`src/rtl/pong_pkg.sv`:
```
// Shared definitions for the LED-matrix bounce game: match states and field geometry.
package pong_pkg;

  typedef enum logic [2:0] {
    ST_IDLE  = 3'd0,
    ST_SERVE = 3'd1,
    ST_PLAY  = 3'd2,
    ST_PAUSE = 3'd3,
    ST_POINT = 3'd4,
    ST_OVER  = 3'd5
  } pong_state_e;

  localparam logic [3:0] UP_MOST   = 4'd0;
  localparam logic [3:0] DOWN_MOST = 4'd15;
  localparam logic [3:0] BAR1_Y    = 4'd12;
  localparam logic [3:0] BAR2_Y    = 4'd3;

  function automatic logic [13:0] score_to_disp(input logic [3:0] s1, input logic [3:0] s2);
    return (14'(s1) * 14'd100) + 14'(s2);
  endfunction

endpackage

```
`src/rtl/pong_game_ctrl_rise_detect.sv`:
```
// One-bit rising-edge detector for the start button level.
module rise_detect (
  input  logic CLK,
  input  logic RSTn,
  input  logic din,
  output logic rise
);

  logic prev;
  logic primed;

  // Keep last cycle's sample; primed stays low for the first cycle after reset so a
  // button already held down while reset releases is not mistaken for a fresh press.
  always_ff @(posedge CLK or negedge RSTn) begin
    if (!RSTn) begin
      prev   <= 1'b0;
      primed <= 1'b0;
    end else begin
      prev   <= din;
      primed <= 1'b1;
    end
  end

  assign rise = primed & din & ~prev;

endmodule

```
`src/rtl/pong_game_ctrl.sv`:
```
// Match-flow controller: serve, rally, point, pause and game over, plus score keeping.
module pong_game_ctrl
  import pong_pkg::*;
#(
  parameter logic [3:0] WIN_SCORE   = 4'd5,
  parameter logic [7:0] SERVE_TICKS = 8'd16,
  parameter logic [7:0] POINT_TICKS = 8'd32
) (
  input  logic        CLK,
  input  logic        RSTn,
  input  logic        tick,
  input  logic        start,
  input  logic [3:0]  ball_y,
  output logic        ball_run,
  output logic        ball_load,
  output logic        serve_side,
  output logic [3:0]  score1,
  output logic [3:0]  score2,
  output logic        blink,
  output logic [13:0] disp_value,
  output logic [2:0]  state
);

  pong_state_e st;
  logic [7:0]  tick_cnt;
  logic [7:0]  tick_cnt_inc;
  logic        start_rise;
  logic        miss1;
  logic        miss2;

  assign tick_cnt_inc = tick_cnt + 8'd1;
  assign miss1        = (ball_y == DOWN_MOST);
  assign miss2        = (ball_y == UP_MOST);
  assign state        = st;

  rise_detect u_start_rise (
    .CLK  (CLK),
    .RSTn (RSTn),
    .din  (start),
    .rise (start_rise)
  );

  // Match sequencer; every output is a register updated together with the state,
  // and the tick counter is left alone across PLAY/PAUSE since neither uses it.
  always_ff @(posedge CLK or negedge RSTn) begin
    if (!RSTn) begin
      st         <= ST_IDLE;
      tick_cnt   <= 8'd0;
      ball_run   <= 1'b0;
      ball_load  <= 1'b0;
      serve_side <= 1'b0;
      score1     <= 4'd0;
      score2     <= 4'd0;
      blink      <= 1'b0;
    end else begin
      ball_load <= 1'b0;
      case (st)
        ST_IDLE: begin
          ball_run <= 1'b0;
          blink    <= 1'b0;
          if (start_rise) begin
            st         <= ST_SERVE;
            tick_cnt   <= 8'd0;
            score1     <= 4'd0;
            score2     <= 4'd0;
            serve_side <= 1'b0;
            ball_load  <= 1'b1;
          end
        end
        ST_SERVE: begin
          if (tick) begin
            if (tick_cnt_inc == SERVE_TICKS) begin
              st       <= ST_PLAY;
              tick_cnt <= 8'd0;
              ball_run <= 1'b1;
            end else begin
              tick_cnt <= tick_cnt_inc;
            end
          end
        end
        ST_PLAY: begin
          if (miss1) begin
            if (score2 < WIN_SCORE) score2 <= score2 + 4'd1;
            serve_side <= 1'b0;
            st         <= ST_POINT;
            tick_cnt   <= 8'd0;
            ball_run   <= 1'b0;
          end else if (miss2) begin
            if (score1 < WIN_SCORE) score1 <= score1 + 4'd1;
            serve_side <= 1'b1;
            st         <= ST_POINT;
            tick_cnt   <= 8'd0;
            ball_run   <= 1'b0;
          end else if (start_rise) begin
            st       <= ST_PAUSE;
            ball_run <= 1'b0;
          end
        end
        ST_PAUSE: begin
          if (start_rise) begin
            st       <= ST_PLAY;
            ball_run <= 1'b1;
          end
        end
        ST_POINT: begin
          if (tick) begin
            blink <= ~blink;
            if (tick_cnt_inc == POINT_TICKS) begin
              tick_cnt <= 8'd0;
              if ((score1 == WIN_SCORE) || (score2 == WIN_SCORE)) begin
                st <= ST_OVER;
              end else begin
                st        <= ST_SERVE;
                ball_load <= 1'b1;
                blink     <= 1'b0;
              end
            end else begin
              tick_cnt <= tick_cnt_inc;
            end
          end
        end
        ST_OVER: begin
          if (start_rise) begin
            st         <= ST_SERVE;
            tick_cnt   <= 8'd0;
            score1     <= 4'd0;
            score2     <= 4'd0;
            serve_side <= 1'b0;
            ball_load  <= 1'b1;
            blink      <= 1'b0;
          end else if (tick) begin
            blink <= ~blink;
          end
        end
        default: begin
          st       <= ST_IDLE;
          tick_cnt <= 8'd0;
          ball_run <= 1'b0;
          blink    <= 1'b0;
        end
      endcase
    end
  end

  // Display value is rebuilt from the registered scores, so it trails a score change by one cycle.
  always_ff @(posedge CLK or negedge RSTn) begin
    if (!RSTn) begin
      disp_value <= 14'd0;
    end else begin
      disp_value <= score_to_disp(score1, score2);
    end
  end

endmodule

```
`config.mk`:
```
export PLATFORM = ihp-sg13g2
export DESIGN_NAME = pong_game_ctrl
export DESIGN_NICKNAME = d
export VERILOG_FILES = /design/src/rtl/pong_pkg.sv /design/src/rtl/pong_game_ctrl_rise_detect.sv /design/src/rtl/pong_game_ctrl.sv
export SDC_FILE = /design/constraint.sdc
export NUM_CORES = 1
export LEC_CHECK = 0
export BUFFER_PORTS_ARGS = -buffer_cell sg13g2_buf_2
export CORE_MARGIN = 25
export CORE_UTILIZATION = 45
export CTS_CLUSTER_DIAMETER = 50
export CTS_CLUSTER_SIZE = 6
export DETAILED_ROUTE_END_ITERATION = 8
export GPL_ROUTABILITY_DRIVEN = 0
export PLACE_DENSITY = 0.7
export REMOVE_ABC_BUFFERS = 1
export SETUP_SLACK_MARGIN = 0.02
export SYNTH_ARGS = -nofsm -noshare
export SYNTH_HDL_FRONTEND = slang
export SYNTH_SLANG_ARGS = --single-unit
export TNS_END_PERCENT = 5
```
`constraint.sdc`:
```
create_clock -name CLK -period 3.4 [get_ports CLK]
set_clock_uncertainty 0.15 [all_clocks]
set_input_delay 0.68 -clock CLK [delete_from_list [all_inputs] [get_ports CLK]]
set_output_delay 0.68 -clock CLK [all_outputs]
set_load 0.01 [all_outputs]
```
# ---- After elaboration in Yosys (flattened, before gate mapping)
# Cells that the tools add are included.
dict set report classes {
  n_mul 1
  n_reduce_logical 14
  n_bitwise 7
  eq_ne 24
  muxes 48
  add_sub_neg 4
  magnitude_cmp 2
}
# op n
set op_table {}
lappend op_table {{8-bit 2-to-1 mux} 7}
lappend op_table {{8-bit case mux with 5 select lines} 1}
lappend op_table {{3-bit 2-to-1 mux} 10}
lappend op_table {{4-bit 2-to-1 mux} 6}
lappend op_table {{2-bit != test (second input constant)} 10}
lappend op_table {{1-bit 2-to-1 mux} 17}
lappend op_table {{4-bit case mux with 2 select lines} 2}
lappend op_table {{3-bit case mux with 5 select lines} 1}
lappend op_table {{5-bit AND reduction} 3}
lappend op_table {{11-bit by 4-bit adder with 12-bit output} 1}
lappend op_table {{4-bit by 5-bit multiplier with 9-bit output (second input constant)} 1}
lappend op_table {{4-bit by 1-bit adder with 4-bit output (second input constant)} 2}
lappend op_table {{8-bit by 1-bit adder with 8-bit output (second input constant)} 1}
lappend op_table {{4-bit by 3-bit == test with 1-bit output (second input constant)} 2}
lappend op_table {{8-bit by 5-bit == test with 1-bit output (second input constant)} 1}
lappend op_table {{8-bit by 6-bit == test with 1-bit output (second input constant)} 1}
lappend op_table {{4-bit by 3-bit less-than comparator with 1-bit output (second input constant)} 2}
lappend op_table {{7-bit AND reduction} 1}
lappend op_table {{3-bit by 2-bit == test with 1-bit output (second input constant)} 2}
lappend op_table {{3-bit == test (second input constant)} 2}
lappend op_table {{3-bit != test (second input constant)} 2}
lappend op_table {{3-bit AND reduction} 2}
lappend op_table {{1-bit NOT} 5}
lappend op_table {{4-bit == test (second input constant)} 1}
lappend op_table {{other kinds (14)} 17}
dict set report word_totals {
  output_inout_bits 29
  word_cells 111
  register_bits 37
  inputBits 8
}

# ---- Longest topological paths before layout
# Gate-level depths: netlist of run 1.
dict set report depth {
  ltp_word 6
  depth_mapped 8
}

# ---- Modules after synthesis
# From an unflattened synthesis of run 1, not the netlist that was laid out.
dict set report unflattened {
  hier_cells 241
  hier_area_um2 3737.4
}
# module area_per_inst_um2 cells_per_inst instances seq_area_each_um2
set by_module_without_submodules {}
lappend by_module_without_submodules {pong_game_ctrl 3610.4 236 1 1665.6}
lappend by_module_without_submodules {rise_detect 127.0 5 1 98.0}

# ---- Worst setup path after synthesis of run 1
# No wires, ideal clock.
dict set report synth_timing {
  kind {input-to-reg}
  startpoint {input port start}
  endpoint {register tick_cnt[0]}
  t_arrival_ns 1.402
  setup_time_ns 0.127
  slack_ns 1.721
  path_stages 8
  t_required_ns 3.123
  path_cell_list {nand3b_1 -> buf_4 -> o21ai_1 -> a22oi_1 -> buf_2 -> buf_2 -> a21o_1 -> o21ai_1}
}
dict set report synth_via {
  elab_chain_cells 4
}
# element line_no
set synth_lines {}
lappend synth_lines {{start, declared} pong_game_ctrl.sv:12} ;# input logic start,
lappend synth_lines {{1-bit AND (2 in a row)} pong_game_ctrl_rise_detect.sv:24} ;# assign rise = primed & din & ~prev;
lappend synth_lines {{2-bit by 1-bit != test with 1-bit output (no source line)} n/a}
lappend synth_lines {{5-bit AND reduction (no source line)} n/a}
lappend synth_lines {{end signal, assigned} pong_game_ctrl.sv:77} ;# tick_cnt <= tick_cnt_inc;
lappend synth_lines {{end signal, assigned} pong_game_ctrl.sv:118} ;# tick_cnt <= tick_cnt_inc;
lappend synth_lines {{end, declared} pong_game_ctrl.sv:25} ;# logic [7:0] tick_cnt;
# No other way between the ends.
# A chain may end at the register's enable or synchronous reset.

# ---- Final worst setup path of run 1
dict set report layout_timing {
  startpoint {input port start}
  endpoint {register tick_cnt[1]}
}
# Same word-level chain as after synthesis.

==> flow_metrics.py, run 1 <==
metrics = {
    "finish": {
        "diodes": 0,
        "regArea_mm2": 0.00176,
        "nets": 316,
        "fillers": 505,
        "layout-drive-gt1-share_pct": 13.5,
        "multi_input_area_mm2": 0.00184,
        "fin_area_mm2": 0.00433,
        "fin_util_pct": 51.8,
        "area_delta_synth_final_pct": 11.5,
    },
    "detailed_routing": {
        "num_vias": 1916,
        "via_per_inst": 6.18,
        "drtIter0Drc": 190,
        "wirelength_mm": 7.44,
        "drc": 0,
        "wire_per_inst_um": 24.0,
        "drt_first_pass_iters": 5,
        "detail-route-antenna-nets": 0,
    },
    "timing": {
        "rsz0062_at_grt": "false",
        "setup_viol": 0,
        "fin_ws_ps": 1610,
        "holdWs_ps": 111,
        "max-slew-margin-rel_pct": 85.3,
        "hold_viol": 0,
        "drv_fanout": 0,
        "fmax_mhz": 560,
        "fin_crit_sh_pct": 52.6,
        "tns_ps": 0,
        "fin_crit_ps": 1790,
        "worst_slew_pin_slew_ps": 370,
        "drv_slew": 0,
    },
    "place": {
        "dpl-instance-area_mm2": 0.00418,
        "hpwl_mm": 5.79,
        "port_buffers": 33,
        "pre_cts_ws_ps": 1390,
    },
    "grt": {
        "grt_pass1_vias": 1910,
        "grt_overflow": 0,
        "antenna_found_initial": 0,
        "grt.total_usage_pct": 5.24,
        "grt_pass1_wl_mm": 11.8,
        "grt_max_degree": 9,
    },
    "run": {
        "maxCapViolCount": 0,
    },
    "setup_path": {
        "crit_required_ps": 3360,
        "endpoint_kind": "register",
        "path_class": "in2reg",
        "critPathLaunchType": "primary input",
        "arrival_ps": 1750,
        "crit_path_max_fanout": 8,
    },
    "clock_tree": {
        "cts_buffer_depth": 2,
        "cts_hold_buffers": 0,
        "clk_latency_ps": 220,
        "cts_made_buffers": 9,
        "htreeDepth": 3,
        "cts_root_buf": "buf_4",
        "clock-sinks": 36,
        "clk_pin_slew_worst_paths_ps": 40,
        "cts_tree": "built",
        "cts_resized": 0,
        "post-cts-setup-buffer-count": 0,
    },
    "floorplanning": {
        "dieArea_mm2": 0.0204,
        "io_pins": 37,
        "die_x_um": 143,
        "core_region_area_mm2": 0.00836,
        "initial_core_util_pct": 46.4,
        "die_h_um": 143,
        "taps": 0,
        "row_count": 24,
    },
    "run_status": {
        "status": "completed",
    },
    "power_and_ir_drop": {
        "switching_power_uw": 458,
        "powerDensity_mw_per_mm2": 351,
        "peakVddDrop_uv": 2900,
        "p_seq_share_pct": 53.2,
        "p_sw_share_pct": 30.2,
        "combPwrFrac_pct": 33.6,
        "power_leakage_nw": 266,
        "internal-power_mw": 1.06,
        "p_clk_share_pct": 13.2,
    },
    "synth": {
        "synth_area_mm2": 0.00388,
        "avgSynthCellArea_um2": 15.2,
        "yosys_register_bits": 36,
        "synth_warnings": 1,
        "synthesis.instances": 256,
        "synth.distinct_cells": 31,
        "seq_area_frac_synth_pct": 45.4,
    },
    "worst_hold_path": {
        "hold_path_class": "reg2reg",
    },
}
## stage by stage
step / instances / power [mW]
final: 310 / 1.52
after global routing: 310 / 1.63
after global placement: 297 / 1.32
after CTS: 310 / 1.54
after floorplan: 240 / 1.12
after detailed placement: 297 / 1.33
## logic make-up after synthesis
group | after synthesis | share of synthesized area, %
flops | 36 | 45.4
compound gates | 69 | 18.6
other cells | 2 | 0.374
simple gates | 108 | 25.1
xor+xnor | 7 | 2.62
mux | 2 | 0.935
buf+inv | 32 | 6.92
## placed cells by master, fill, tap and decap left out, drive strengths merged, types with 2 or more instances in the layout
cell type and n:
buf 66, dfrbpq 36, nor2 25, o21ai 24, inv 18, a21oi 18, nand2 17, a21o 13
nor3 11, nand3 10, a221oi 7, a22oi 7, nor2b 7, and2 6, nand2b 6, or3 5
nor4 5, xnor2 4, nand4 4, or2 4, xor2 3, nand3b 3, tielo 3, mux2 2
and4 2, or4 2
## worst paths after layout
check                                           start                        to  slack (ps)  depth (start not counted)
min in group asynchronous                        RSTn   tick_cnt[1]$_DFFE_PN0P_         530                          1
worst min register to register  score2[0]$_DFFE_PN0P_   disp_value[0]$_DFF_PN0_         110                          0
worst max-delay path                            start   tick_cnt[1]$_DFFE_PN0P_        1610                          8
worst max register to register   state[2]$_DFFE_PN0P_   tick_cnt[3]$_DFFE_PN0P_        1860                          7
max in group asynchronous                        RSTn  disp_value[10]$_DFF_PN0_        1900                          4
worst min-delay path            score2[0]$_DFFE_PN0P_   disp_value[0]$_DFF_PN0_         110                          0
## routing by layer
layer	up-vias	routed length, um	track usage, %	part of all wire (%)
Metal5	-	13	0	0.17
Metal4	4	204	0.0232	2.7
Metal3	49	3070	7.73	41
Metal2	832	4150	13.9	56
Metal1	1031	-	-	-
## synth_stat cells
cell	instances	area, um^2
buf_4	3	43.5
nor4_1	5	54.4
dfrbpq_1	36	1760
a21o_1	13	165
xor2_1	3	43.5
and2_1	6	54.4
nor2_1	25	181
nor2b_1	7	63.5
xnor2_1	4	58.1
or4_1	2	29.0
buf_8	2	47.2
and4_1	2	29.0
or3_1	5	63.5
inv_1	14	76.2
o21ai_1	24	218
tielo	1	7.26
a22oi_1	7	75.9
nand3_1	10	90.7
or2_1	4	36.3
nand4_1	4	43.5
nand2_1	17	123
a221oi_1	7	102
buf_2	4	36.3
tiehi	1	7.26
and3_1	1	12.7
a21oi_1	18	163
mux2_1	2	36.3
nand3b_1	3	38.1
nand2b_1	6	54.4
buf_1	9	65.3
nor3_1	11	99.8
## layout make-up
cell class                 instances  area share, %
multi-input combinational        186           42.4
sequential                        36           40.7
timing repair buffer              57           10.9
clock buffer                       9           3.02
inverter                          14           1.76
tie                                4          0.670
clock inverter                     4          0.503
## power groups by stage
stage	Clock, mW	Sequential [mW]	Combinational [mW]
after global routing	0.228	0.820	0.581
after detailed placement	0	0.817	0.511
after CTS	0.210	0.809	0.516
final	0.200	0.808	0.511
after global placement	0	0.812	0.504
after floorplan	0	0.855	0.269
## worst max-delay path: stages
cell	delay (ps)
buf_2	60
nand3b_1	130
buf_1	180
o21ai_1	120
a22oi_1	130
buf_1	170
a221oi_1	180
a21o_1	100
## sequential cells by signal (all words and copies together) (netlist names)
register and count:
tick_cnt 8, ball_run 1, u_start_rise.primed 1, state 3, disp_value 11, ball_load 1, blink 1, serve_side 1
score2 4, score1 4, u_start_rise.prev 1
Power figures use the tool's default switching activity.
==> run 2: changes to the inputs <==
Settings changed: ABC_AREA set to 1, PLACE_DENSITY 0.7 to 0.71.
Clock period 3.4 ns to 1.75 ns, I/O delays scaled along.
==> flow_metrics.py, run 2 <==
metrics = {
    "run_status": {
        "status": "completed",
    },
    "timing": {
        "worst_slew_pin_slew_ps": 214,
        "fin_crit_sh_pct": 81.5,
        "fmax_mhz": 701,
        "fin_crit_ps": 1430,
        "holdWs_ps": 77.4,
        "rsz0062_at_grt": "false",
        "drv_slew": 0,
        "setup_viol": 0,
        "max-slew-margin-rel_pct": 91.5,
        "hold_viol": 0,
        "tns_ps": 0,
        "drv_fanout": 0,
    },
    "power_and_ir_drop": {
        "powerDensity_mw_per_mm2": 764,
        "power_mw": 2.99,
        "switching_power_uw": 907,
        "power_leakage_nw": 219,
        "internal-power_mw": 2.08,
        "p_clk_share_pct": 12.8,
        "peakVddDrop_uv": 8070,
        "p_sw_share_pct": 30.3,
        "combPwrFrac_pct": 32.8,
        "p_seq_share_pct": 54.4,
    },
    "finish": {
        "area_delta_synth_final_pct": 14.7,
        "reg_top3": "disp_value: 11 flops, tick_cnt: 8 flops",
        "largest_reg_flops": 11,
        "final_cell_mix": "48 x nand2_1, 36 x dfrbpq_1, 34 x buf_2",
        "layout-drive-gt1-share_pct": 20.1,
        "stdcell_count": 284,
        "diodes": 0,
        "nets": 290,
        "largest-register": "disp_value",
        "final_common_cell": "nand2_1",
    },
    "setup_path": {
        "arrival_ps": 1370,
        "critPathLaunchType": "register",
        "path_class": "reg2reg",
        "crit_path_max_fanout": 8,
        "slowest_stage": "dfrbpq_1",
        "regToRegSetupSlack_ps": 320,
        "endpoint_kind": "register",
        "r2r_cells": 9,
        "crit_required_ps": 1690,
        "crit_chain": "nor2_1 > nand2_1 > nor2_1 > nand2_1 > nand2_1 > nor2_2 > buf_1 > a21oi_1 > a21oi_1",
        "critPathBufInv": 1,
        "reg2reg_from": "state[2]$_DFFE_PN0P_",
        "crit_path_max_incr_delay_ps": 260,
        "worstReg2RegEnd": "tick_cnt[0]$_DFFE_PN0P_",
        "path_delay_family": "simple AND/OR/NAND/NOR gates",
        "cp_common_cell": "nand2_1",
    },
    "synth": {
        "synth_top_area_share_pct": 51.8,
        "yosysMostFrequentCell": "nand2_1",
        "yosysTopAreaCell": "dfrbpq_1",
        "synth.distinct_cells": 27,
        "synth_area_mm2": 0.00341,
        "seq_area_frac_synth_pct": 51.8,
        "yosys-top-cells-count": "48 x nand2_1, 36 x dfrbpq_1, 25 x nor2_1",
        "synth_warnings": 1,
        "avgSynthCellArea_um2": 14.9,
        "ys_top_cells_by_area": "dfrbpq_1 52%, nand2_1 10%, nor2_1 5.3%, o21ai_1 4.8%, a21oi_1 4.3%",
        "yosys_register_bits": 36,
        "synthesis.instances": 229,
        "dominantRegCellSynth": "dfrbpq_1",
    },
    "clock_tree": {
        "clock-sinks": 36,
        "post-cts-setup-buffer-count": 0,
        "clk_latency_ps": 220,
        "cts_root_buf": "buf_4",
        "htreeDepth": 3,
        "clk_pin_slew_worst_paths_ps": 40,
        "cts_hold_buffers": 0,
        "cts_buffer_depth": 2,
        "cts_resized": 0,
        "cts_tree": "built",
        "cts_made_buffers": 9,
    },
    "worst_hold_path": {
        "worstHoldPathCells": 1,
        "hold_path_class": "in2reg",
        "whs_endpoint": "u_start_rise.prev$_DFF_PN0_",
        "hold_start": "start",
    },
    "detailed_routing": {
        "top_layer_used": "Metal4",
        "metal4RoutedLength_um": 79,
        "via_per_inst": 5.50,
        "drt_first_pass_iters": 4,
        "detail-route-antenna-nets": 0,
        "wire_per_inst_um": 20.3,
        "dr_wl_metal3_mm": 2.83,
        "num_vias": 1562,
        "metal2_length_mm": 2.87,
        "drc": 0,
        "wirelength_mm": 5.77,
        "drtIter0Drc": 68,
    },
    "grt": {
        "antenna_found_initial": 0,
        "grt_pass1_vias": 1559,
        "grt_pass1_wl_mm": 9.16,
        "grt.total_usage_pct": 4.25,
        "grt_overflow": 0,
        "grt_max_degree": 9,
    },
    "floorplanning": {
        "die_x_um": 137,
        "taps": 0,
        "core_region_area_mm2": 0.00719,
        "row_count": 22,
        "die_h_um": 137,
        "io_pins": 37,
        "dieArea_mm2": 0.0188,
        "initial_core_util_pct": 47.4,
    },
    "run": {
        "maxCapViolCount": 0,
    },
    "place": {
        "hpwl_mm": 4.58,
        "dp.cells": 271,
        "port_buffers": 33,
    },
}
-- run 2: cell count changes after synthesis, moves of 5 or more --
cell      delta
nand2_1     +31
a21o_1      -13
nor3_1       -9
inv_1        +8
a221oi_1     -7
a22oi_1      -6
buf_1        -6
o21ai_1      -6
and2_1       -5
nor4_1       -5
or3_1        -5
-- run 2: layout make-up --
| type | count | area, um^2 |
|---|---|---|
| clock buffer | 9 | 131 |
| tie | 4 | 29.0 |
| timing repair buffer | 44 | 381 |
| inverter | 25 | 145 |
| clock inverter | 4 | 21.8 |
| sequential | 36 | 1760 |
| fill | 429 | 3270 |
| multi-input combinational | 162 | 1440 |
-- run 2: kinds of logic (layout without fill, tap and decap cells) --
logic type      after synthesis  after routing  share of synthesized area, %
xor+xnor                      9              9                          3.83
compound gates               37             37                          10.2
buf+inv                      29             82                          5.59
flops                        36             36                          51.8
simple gates                116            116                          28.2
other cells                   2              4                         0.426
-- run 2: power by group through the flow --
| stage | Clock, mW | Combinational [mW] | Sequential [mW] |
|---|---|---|---|
| after floorplan | 0 | 0.592 | 1.68 |
| after global placement | 0 | 0.991 | 1.63 |
| after detailed placement | 0 | 0.993 | 1.64 |
| after CTS | 0.399 | 0.998 | 1.63 |
| after global routing | 0.429 | 1.12 | 1.65 |
| final | 0.382 | 0.982 | 1.63 |
-- run 2: worst max path at each step --
| stage | start | endpoint | slack [ps] | cells after the start |
|---|---|---|---|---|
| 6_report | state[2]$_DFFE_PN0P_ | tick_cnt[0]$_DFFE_PN0P_ | 320 | 9 |
| 5_1_grt | state[1]$_DFFE_PN0P_ | tick_cnt[7]$_DFFE_PN0P_ | 210 | 10 |
| 4_1_cts | state[1]$_DFFE_PN0P_ | tick_cnt[0]$_DFFE_PN0P_ | 350 | 9 |
| 3_3_place_gp | ball_y[3] | tick_cnt[7]$_DFFE_PN0P_ | 240 | 11 |
| 3_5_place_dp | ball_y[3] | tick_cnt[0]$_DFFE_PN0P_ | 200 | 10 |
| 2_1_floorplan | ball_y[3] | tick_cnt[5]$_DFFE_PN0P_ | 430 | 10 |
-- run 2: metrics by stage --
stage / setup slack (ps) / util, % / instance area (um^2)
after floorplan: 434 / - / 3380
after global placement: 242 / 52.3 / 3760
after detailed placement: 202 / 52.3 / 3760
after CTS: 351 / 54.4 / 3910
after global routing: 207 / 54.4 / 3910
final: 323 / 54.4 / 3910
-- run 2: per-layer routing --
metal   track usage [%]  up-vias
Metal1                -      865
Metal2             9.77      676
Metal3             7.46       21
Metal4                0        0
Metal5                0        -
==> run 3: changes to the inputs <==
Settings changed: PLACE_DENSITY 0.71 to 0.73.
Clock period 1.75 ns to 1.15 ns, I/O delays scaled along.
==> flow_metrics.py, run 3 (synthesis gave the netlist of run 2 again) <==
metrics = {
    "floorplanning": {
        "io_pins": 37,
        "taps": 0,
        "die_x_um": 137,
        "dieArea_mm2": 0.0188,
        "row_count": 22,
        "die_h_um": 137,
        "core_region_area_mm2": 0.00719,
        "initial_core_util_pct": 47.4,
    },
    "clock_tree": {
        "cts_buffer_depth": 2,
        "cts_root_buf": "buf_4",
        "clk_latency_ps": 220,
        "cts_made_buffers": 9,
        "cts_tree": "built",
        "clk_pin_slew_worst_paths_ps": 50,
        "htreeDepth": 3,
        "clock-sinks": 36,
    },
    "setup_path": {
        "crit_required_ps": 1090,
        "endpoint_kind": "register",
        "crit_start": "state[2]$_DFFE_PN0P_",
        "critPathLaunchType": "register",
        "reg2reg_from": "state[2]$_DFFE_PN0P_",
        "r2r_cells": 8,
        "path_class": "reg2reg",
        "arrival_ps": 1140,
        "crit_path_max_fanout": 4,
    },
    "finish": {
        "final_cell_mix": "59 x buf_1, 37 x buf_2, 36 x nand2_1",
        "fin_util_pct": 64.1,
        "layout-drive-gt1-share_pct": 28.0,
        "nets": 352,
        "regArea_mm2": 0.00178,
        "area_delta_synth_final_pct": 35.3,
        "largest_reg_flops": 11,
        "final_common_cell": "buf_1",
        "diodes": 0,
        "reg_top3": "disp_value: 11 flops, tick_cnt: 8 flops",
        "multi_input_area_mm2": 0.00152,
        "largest-register": "disp_value",
        "fin_area_mm2": 0.00461,
        "fillers": 407,
    },
    "grt": {
        "grt_max_degree": 9,
        "grt_overflow": 0,
        "grt_pass1_wl_mm": 10.6,
        "grt.total_usage_pct": 4.82,
        "grt_pass1_vias": 1838,
        "antenna_found_initial": 0,
    },
    "detailed_routing": {
        "drc": 0,
        "wire_per_inst_um": 19.4,
        "via_per_inst": 5.17,
        "drt_first_pass_iters": 4,
        "num_vias": 1789,
        "detail-route-antenna-nets": 0,
        "drtIter0Drc": 88,
        "wirelength_mm": 6.73,
    },
    "place": {
        "hpwl_mm": 5.23,
        "dpl-instance-area_mm2": 0.00415,
        "pre_cts_ws_ps": -120,
        "port_buffers": 33,
    },
    "power_and_ir_drop": {
        "switching_power_mw": 1.61,
        "p_clk_share_pct": 11.2,
        "p_sw_share_pct": 30.8,
        "p_seq_share_pct": 46.9,
        "powerDensity_mw_per_mm2": 1130,
        "combPwrFrac_pct": 42.0,
        "peakVddDrop_uv": 11400,
        "internal-power_mw": 3.62,
        "power_mw": 5.23,
        "power_leakage_nw": 184,
    },
    "run_status": {
        "status": "finished, violations left",
        "violations": "setup timing",
    },
    "timing": {
        "fin_crit_ps": 1200,
        "fin_crit_sh_pct": 104,
        "max-slew-margin-rel_pct": 91.6,
        "drv_slew": 0,
        "setup_viol": 15,
        "fin_ws_ps": -48.7,
        "fmax_mhz": 834,
        "holdWs_ps": 86.6,
        "drv_fanout": 0,
        "rsz0062_at_grt": "true",
        "worst_slew_pin_slew_ps": 211,
        "hold_viol": 0,
    },
    "worst_hold_path": {
        "hold_path_class": "in2async",
    },
    "run": {
        "maxCapViolCount": 0,
    },
}
==> run 3: stage by stage <==
stage / instances / setup TNS [ps]
2_1_floorplan: 227 / -347
5_1_grt: 346 / -1770
3_5_place_dp: 319 / -1430
4_1_cts: 336 / -68.2
3_3_place_gp: 319 / -886
6_report: 346 / -345
==> run 3: critical path: stages, from the launching register on <==
cell and delay (ps):
dfrbpq_2 220, nor2_2 80, nand2_2 60, buf_1 80, inv_1 40, nand4_1 180
buf_1 120, nand3b_1 100, o21ai_1 50
==> run 3: power by group through the flow <==
stage,logic (mW),clock network (mW),registers [mW]
floorplan,0.901,0,2.55
global placement,1.80,0,2.43
detailed placement,1.84,0,2.44
CTS,1.94,0.597,2.44
global route,2.45,0.653,2.48
finish,2.19,0.584,2.45
==> run 3: what timing repair did <==
action	in CTS	in global routing
pin swaps	3	13
endpoints found under the setup margin	24	31
resized for setup	15	23
hold buffers	1	0
endpoints found under the hold margin	1	0
setup buffers	3	10
==> run 3: path summary, 6_finish.rpt <==
| path | endpoint | slack (ps) |
|---|---|---|
| worst max-delay path | score2[1]$_DFFE_PN0P_ | -50 |
| worst min-delay path | state[2]$_DFFE_PN0P_ | 90 |
| worst max register to register | score2[1]$_DFFE_PN0P_ | -50 |
| worst min register to register | disp_value[1]$_DFF_PN0_ | 130 |
| max in group asynchronous | score1[3]$_DFFE_PN0P_ | 470 |
| min in group CLK | disp_value[1]$_DFF_PN0_ | 130 |
==> run 3: cell type report <==
| type | instances | share of cell area [%] |
|---|---|---|
| flip-flops and latches | 36 | 38.5 |
| multi-input cells | 162 | 32.9 |
| repair buffers | 106 | 21.3 |
| inverters | 25 | 3.31 |
| clock buffers | 9 | 2.83 |
| tie cells | 4 | 0.630 |
| clock inverters | 4 | 0.472 |
==> run 3: layer usage <==
layer   vias up  wire length, um  track usage, %
Metal4        0              139               0
Metal1     1000                -               -
Metal2      753             3670            12.0
Metal5        -                0               0
Metal3       36             2920            7.76
